## src/rtl/payload_pkg.sv

```systemverilog
// rtl/payload_pkg.sv - shared types and elaboration-time sizing helpers for payload_axis_packer
// Contents: state_t FSM encoding, ceil_div/clog2, beat count, last-beat byte count and keep mask.
package payload_pkg;

    typedef enum logic [1:0] {
        IDLE = 2'd0,
        SUM  = 2'd1,
        SEND = 2'd2
    } state_t;

    function automatic int ceil_div(input int a, input int b);
        return (a + b - 1) / b;
    endfunction

    function automatic int clog2(input int v);
        int r;
        r = 0;
        while ((1 << r) < v) r++;
        return r;
    endfunction

    // Beats needed for payload plus optional checksum byte.
    function automatic int calc_nbeats(input int msg_bytes, input int data_bytes, input int csum_en);
        return ceil_div(msg_bytes + csum_en, data_bytes);
    endfunction

    function automatic int calc_last_bytes(input int msg_bytes, input int data_bytes, input int csum_en);
        return msg_bytes + csum_en - (calc_nbeats(msg_bytes, data_bytes, csum_en) - 1) * data_bytes;
    endfunction

    // Low n bits set; sized for the widest supported bus (64 bytes).
    function automatic logic [63:0] calc_last_keep(input int n);
        logic [63:0] k;
        k = '0;
        for (int i = 0; i < 64; i++) begin
            if (i < n) k[i] = 1'b1;
        end
        return k;
    endfunction

endpackage

```

## src/rtl/payload_axis_packer_byte_sum.sv

```systemverilog
// rtl/payload_axis_packer_byte_sum.sv - combinational modulo-256 sum of one stream chunk
// Ports: chunk (8*DATA_BYTES bits in), sum (8-bit out, carries beyond bit 7 dropped).
module payload_byte_sum
    import payload_pkg::*;
#(
    parameter int DATA_BYTES = 32
) (
    input  logic [8*DATA_BYTES-1:0] chunk,
    output logic [7:0]              sum
);

    always_comb begin
        sum = '0;
        for (int i = 0; i < DATA_BYTES; i++) begin
            sum = sum + chunk[8*i +: 8];
        end
    end

endmodule

```

## src/rtl/payload_axis_packer.sv

```systemverilog
// rtl/payload_axis_packer.sv - packs a flat message into an AXI4-Stream frame with optional checksum byte
// Ports: clk/resetn; msg_valid/msg_ready/msg_data message input; tvalid/tready/tdata/tkeep/tstrb/tlast
// AXIS master; busy (not idle); msg_count (frames completed, wrapping).
module payload_axis_packer
    import payload_pkg::*;
#(
    parameter int DATA_BYTES = 32,
    parameter int MSG_BYTES  = 79,
    parameter int CSUM_EN    = 1,
    parameter int CNT_W      = 16
) (
    input  logic                    clk,
    input  logic                    resetn,
    input  logic                    msg_valid,
    output logic                    msg_ready,
    input  logic [8*MSG_BYTES-1:0]  msg_data,
    output logic                    tvalid,
    input  logic                    tready,
    output logic [8*DATA_BYTES-1:0] tdata,
    output logic [DATA_BYTES-1:0]   tkeep,
    output logic [DATA_BYTES-1:0]   tstrb,
    output logic                    tlast,
    output logic                    busy,
    output logic [CNT_W-1:0]        msg_count
);

    localparam int NBEATS     = calc_nbeats(MSG_BYTES, DATA_BYTES, CSUM_EN);
    localparam int LAST_BYTES = calc_last_bytes(MSG_BYTES, DATA_BYTES, CSUM_EN);
    localparam int DW         = 8 * DATA_BYTES;
    localparam int BUF_W      = NBEATS * DW;
    localparam int IDX_W      = (clog2(NBEATS) < 1) ? 1 : clog2(NBEATS);
    localparam logic [63:0]           KEEP64    = calc_last_keep(LAST_BYTES);
    localparam logic [DATA_BYTES-1:0] LAST_KEEP = KEEP64[DATA_BYTES-1:0];
    localparam logic [IDX_W-1:0]      LAST_IDX  = IDX_W'(NBEATS - 1);
    // Kept in range when no checksum is appended so the write below always elaborates.
    localparam int CSUM_POS = (CSUM_EN != 0) ? 8 * MSG_BYTES : 0;

    state_t             state_q, state_d;
    logic [BUF_W-1:0]   buf_q, buf_d;
    logic [7:0]         acc_q, acc_d;
    logic [IDX_W-1:0]   idx_q, idx_d;
    logic               tvalid_q, tvalid_d;
    logic               tlast_q, tlast_d;
    logic [DW-1:0]      tdata_q, tdata_d;
    logic [DATA_BYTES-1:0] tkeep_q, tkeep_d;
    logic [CNT_W-1:0]   msg_count_q, msg_count_d;

    logic [DW-1:0]      sum_chunk;
    logic [7:0]         chunk_sum;
    logic               load;

    assign sum_chunk = buf_q[32'(idx_q) * DW +: DW];

    payload_byte_sum #(.DATA_BYTES(DATA_BYTES)) u_byte_sum (
        .chunk (sum_chunk),
        .sum   (chunk_sum)
    );

    always_comb begin
        state_d     = state_q;
        buf_d       = buf_q;
        acc_d       = acc_q;
        idx_d       = idx_q;
        tvalid_d    = tvalid_q;
        tlast_d     = tlast_q;
        tdata_d     = tdata_q;
        tkeep_d     = tkeep_q;
        msg_count_d = msg_count_q;
        load        = 1'b0;

        unique case (state_q)
            IDLE: begin
                if (msg_valid) begin
                    // Padding and checksum slot start at zero so they add nothing to the sum.
                    buf_d = '0;
                    buf_d[8*MSG_BYTES-1:0] = msg_data;
                    acc_d = '0;
                    idx_d = '0;
                    if (CSUM_EN != 0) begin
                        state_d = SUM;
                    end else begin
                        state_d = SEND;
                        load    = 1'b1;
                    end
                end
            end
            SUM: begin
                acc_d = acc_q + chunk_sum;
                if (idx_q == LAST_IDX) begin
                    if (CSUM_EN != 0) buf_d[CSUM_POS +: 8] = acc_d;
                    idx_d   = '0;
                    state_d = SEND;
                    load    = 1'b1;
                end else begin
                    idx_d = idx_q + 1'b1;
                end
            end
            SEND: begin
                if (tready) begin
                    if (idx_q == LAST_IDX) begin
                        tvalid_d    = 1'b0;
                        tlast_d     = 1'b0;
                        tdata_d     = '0;
                        tkeep_d     = '0;
                        idx_d       = '0;
                        msg_count_d = msg_count_q + 1'b1;
                        state_d     = IDLE;
                    end else begin
                        idx_d = idx_q + 1'b1;
                        load  = 1'b1;
                    end
                end
            end
            default: state_d = IDLE;
        endcase

        // Beat registers are loaded from the next-state buffer so the freshly written
        // checksum is visible even on a single-beat frame.
        if (load) begin
            tvalid_d = 1'b1;
            tdata_d  = buf_d[32'(idx_d) * DW +: DW];
            tlast_d  = (idx_d == LAST_IDX);
            tkeep_d  = tlast_d ? LAST_KEEP : '1;
        end
    end

    always_ff @(posedge clk or negedge resetn) begin
        if (!resetn) begin
            state_q     <= IDLE;
            buf_q       <= '0;
            acc_q       <= '0;
            idx_q       <= '0;
            tvalid_q    <= 1'b0;
            tlast_q     <= 1'b0;
            tdata_q     <= '0;
            tkeep_q     <= '0;
            msg_count_q <= '0;
        end else begin
            state_q     <= state_d;
            buf_q       <= buf_d;
            acc_q       <= acc_d;
            idx_q       <= idx_d;
            tvalid_q    <= tvalid_d;
            tlast_q     <= tlast_d;
            tdata_q     <= tdata_d;
            tkeep_q     <= tkeep_d;
            msg_count_q <= msg_count_d;
        end
    end

    assign msg_ready = (state_q == IDLE);
    assign busy      = (state_q != IDLE);
    assign tvalid    = tvalid_q;
    assign tdata     = tdata_q;
    assign tkeep     = tkeep_q;
    assign tstrb     = tkeep_q;
    assign tlast     = tlast_q;
    assign msg_count = msg_count_q;

endmodule

```

## config.mk

```make
export PLATFORM = asap7
export DESIGN_NAME = payload_axis_packer
export DESIGN_NICKNAME = d
export VERILOG_FILES = /design/src/rtl/payload_pkg.sv /design/src/rtl/payload_axis_packer_byte_sum.sv /design/src/rtl/payload_axis_packer.sv
export SDC_FILE = /design/constraint.sdc
export NUM_CORES = 2
export LEC_CHECK = 0
export BUFFER_PORTS_ARGS = -buffer_cell BUFx2_ASAP7_75t_R
export CAP_MARGIN = 20
export CORE_UTILIZATION = 42
export CORNER = TC
export DETAILED_ROUTE_END_ITERATION = 8
export GPL_ROUTABILITY_DRIVEN = 0
export GPL_TIMING_DRIVEN = 0
export PLACE_DENSITY = 0.72
export SYNTH_ARGS = -nofsm -noshare
export SYNTH_HDL_FRONTEND = slang
export SYNTH_SLANG_ARGS = --single-unit
```

## constraint.sdc

```tcl
# times in ps, capacitances in fF
create_clock -name clk -period 960 [get_ports clk]
set_input_delay 192 -clock clk [delete_from_list [all_inputs] [get_ports clk]]
set_output_delay 192 -clock clk [all_outputs]
set_load 1 [all_outputs]
```

==> flow_summary_export.csv <==
group,metric,value,unit
logic_synthesis,synth_compound_area_share,24.4,%
status,violations,"negative setup slack",
sta,hold_viol,0,
finish,layout_common_cells,"BUFx2 (1397), DFFASRHQNx1 (1055), TIEHIx1 (1055)",
cts,cts_buffers,60,
floorplan,dieArea,0.00220,mm^2
global_routing,grt_max_degree,96,
logic_synthesis,async_flop_share,100,%
drt,vias,71200,
min_path,min_path_type,"reg -> reg",
setup_path,worstPathRequired,1056,ps
logic_synthesis,synthesis.area_per_instance,0.150,um^2
setup_path,r2r_cells,26,
drt,drt_iter0_drc,2012,
setup_path,arrival,1300,ps
cts,insertion_delay,110,ps
finish,drive_gt1_share,43.4,%
logic_synthesis,synthSimpleGateAreaFrac,14.1,%
global_routing,grt_pass1_wl,46.2,mm
floorplan,io_pins,976,
sta,fin_crit_sh,125,%
drt,detail_route.wl_per_cell,4.28,um
floorplan,die_w,46.9,um
sta,finalSetupViolations,18,
place,placed_cell_area,983,um^2
setup_path,cp-end-kind,"flop",
sta,worstMarginPinSlew,296,ps
status,status,"finished, violations left",
place,hpwl,27.1,mm
place,dp.cells,8088,
global_routing,grt_overflow,0,
floorplan,core_area,0.00200,mm^2
cts,cts_root_buf,"BUFx16f",
logic_synthesis,synth-xor-area-share,1.73,%
drt,ant_nets,0,
setup_path,critPathKind,"reg -> reg",
floorplan,die_h,46.9,um
min_path,hold_path_depth,1,
global_routing,grt_pass1_vias,59800,
sta,relSlewSlack,7.38,%
finish,final_common_cell,"BUFx2",
global_routing,track_usage,18.5,%
finish,stdcell_count,8247,
cts,cts_max_path_buffers,3,
sta,fin_crit,1204,ps
cts,clkTransAtPathRegs,18,ps
logic_synthesis,syn_inst,5633,
logic_synthesis,ys_seq_area_share,47.3,%
finish,n_antenna_cell,0,
finish,syn2layout_area_growth,21.2,%
setup_path,r2r_slack,-244,ps
setup_path,rr_endpoint,"acc_q[7]$_DFFE_PN0P_",
drt,drc_errors,0,
setup_path,crit-reg2reg-launch,"idx_q[1]$_DFF_PN0_",
place,place.port_buffers,975,
sta,fmax,0.831,GHz
logic_synthesis,syn_area,846,um^2
logic_synthesis,ys.flop_type,"DFFASRHQNx1",
drt,drt-vias-per-instance,8.63,
cts,cts_sinks,1055,
job,drv_cap,0,
sta,rsz0062_at_grt,"true",
setup_path,worstSetupStartpointType,"flop",
min_path,worstHoldStart,"buf_q[680]$_DFF_PN0_",
floorplan,core.rowCount,165,
logic_synthesis,ys_ff_latch,1055,
sta,finClkSkew,15.1,ps
finish,nets,8610,
cts,cts_tree,"done",
sta,worst_slack,-244,ps
logic_synthesis,synthAdderAreaFrac,4.64,%
setup_path,critPathMaxFanout,12,
sta,whs,59.2,ps
logic_synthesis,synth_cell_types,32,
drt,routed_wl,35.3,mm
min_path,hold_end,"buf_q[680]$_DFF_PN0_",
cts,htreeDepth,2,
sta,final_max_slew_viol_count,0,
drt,drtPass1Iterations,6,
floorplan,start_util,42.4,%
logic_synthesis,synth_comb_area_leader,"compound AO/OA/AOI/OAI gates",
finish,final_area,0.00102,mm^2
logic_synthesis,yosysWarnings,1,
-- critical path: stages, from the launching register on --
cell and delay [ps]:
DFFASRHQNx1 69, BUFx3 28, BUFx6f 18, NAND2x2 12, BUFx6f 26, BUFx3 21
BUFx3 35, OA22x2 42, FAx1 98, FAx1 93, FAx1 70, INVx1 27
FAx1 100, FAx1 93, FAx1 59, INVx1 23, FAx1 42, INVx1 19
FAx1 31, XNOR2x2 44, XNOR2x2 29, XNOR2x2 35, XNOR2x2 31, XNOR2x2 35
XNOR2x2 31, OR3x1 32, AO32x1 30
-- how the worst max path moves through the flow --
| stage | end | from | cells past startpoint |
|---|---|---|---|
| 6_report | acc_q[7]$_DFFE_PN0P_ | idx_q[1]$_DFF_PN0_ | 26 |
| 4_1_cts | acc_q[7]$_DFFE_PN0P_ | idx_q[1]$_DFF_PN0_ | 27 |
| 3_3_place_gp | tdata[74]$_DFFE_PN0P_ | resetn | 1 |
| 2_1_floorplan | acc_q[7]$_DFFE_PN0P_ | idx_q[1]$_DFF_PN0_ | 27 |
| 3_5_place_dp | buf_q[639]$_DFF_PN0_ | idx_q[1]$_DFF_PN0_ | 26 |
| 5_1_grt | acc_q[7]$_DFFE_PN0P_ | idx_q[1]$_DFF_PN0_ | 27 |
-- cell type report --
cell class / instances / area (um^2)
tie: 1055 / 46.1
tap: 413 / 12.0
timing repair buffer: 1044 / 81.9
inverter: 691 / 30.3
buffer: 480 / 40.3
clock buffer: 88 / 30.9
sequential: 1055 / 400
fill: 9932 / 972
multi-input combinational: 3396 / 380
clock inverter: 25 / 3.24
-- kinds of logic (layout without fill, tap and decap cells) --
kind of cell,after synthesis,in the layout
other,1,1055
buffers and inverters,1181,2328
xor gates and xnor gates,91,91
DFF,1055,1055
AOI/OAI and AO/OA,1748,1748
and+or+nand+nor,1364,1364
adders and majority gates,193,193
-- synth_stat cells, types with 2 or more instances --
cell         instances  share of area [%]
DFFASRHQNx1       1055                 47
INVx1              691                3.6
OA21x2             619                7.5
NAND2x1            578                6.0
AO21x1             500                5.2
BUFx2              485                4.2
AND2x2             468                4.8
AO222x2            280                5.8
FAx1               191                4.6
NOR2x1             149                1.5
OR2x2              113                1.2
OAI22x1             94                1.6
OA22x2              93                1.6
OA211x2             64               0.88
XNOR2x2             55                1.0
AOI21x1             37               0.51
OR3x1               35               0.36
XOR2x2              35               0.66
AO211x2             26               0.72
AND3x1              16               0.17
OAI21x1             11               0.15
AO221x1              8               0.14
AOI221x1             8               0.19
AO32x1               4              0.055
AOI211x1             4              0.083
OR4x1                4              0.048
BUFx3                3              0.031
BUFx6f               2              0.034
MAJx2                2              0.031
-- state kept, by name (all words and copies together) (netlist names) --
name       flops
state_q        2
msg_count     16
idx_q          2
tlast          1
tdata        256
acc_q          8
buf_q        768
tkeep          2
-- metrics by stage --
step | utilization (%) | TNS [ps] | worst slack [ps]
2_1_floorplan | - | -189 | -86.8
3_3_place_gp | 48.9 | -1261960 | -1353
3_5_place_dp | 49.2 | -3792 | -362
4_1_cts | 51.3 | -1537 | -215
5_1_grt | 51.3 | -2475 | -263
6_report | 51.3 | -2136 | -244
-- metal layers --
metal	track usage (%)	share of wire, %	wire (um)
M2	37.3	28	9850
M5	6.12	5.4	1900
M4	11.4	20	6990
M3	36.6	47	16500
M6	0.213	0.24	85
M7	0	0.028	10
-- repair_timing --
item / 4_1_cts / 5_1_grt
pin swaps: 61 / 27
hold buffers: 0 / 0
setup buffers: 41 / 15
endpoints found under the hold margin: 0 / 0
setup endpoints to repair: 20 / 18
gates resized for setup: 85 / 7
cloned: 0 / 0
Power is not shown: default switching activity piles up to over one toggle a cycle in this logic, so the estimate is an artifact.
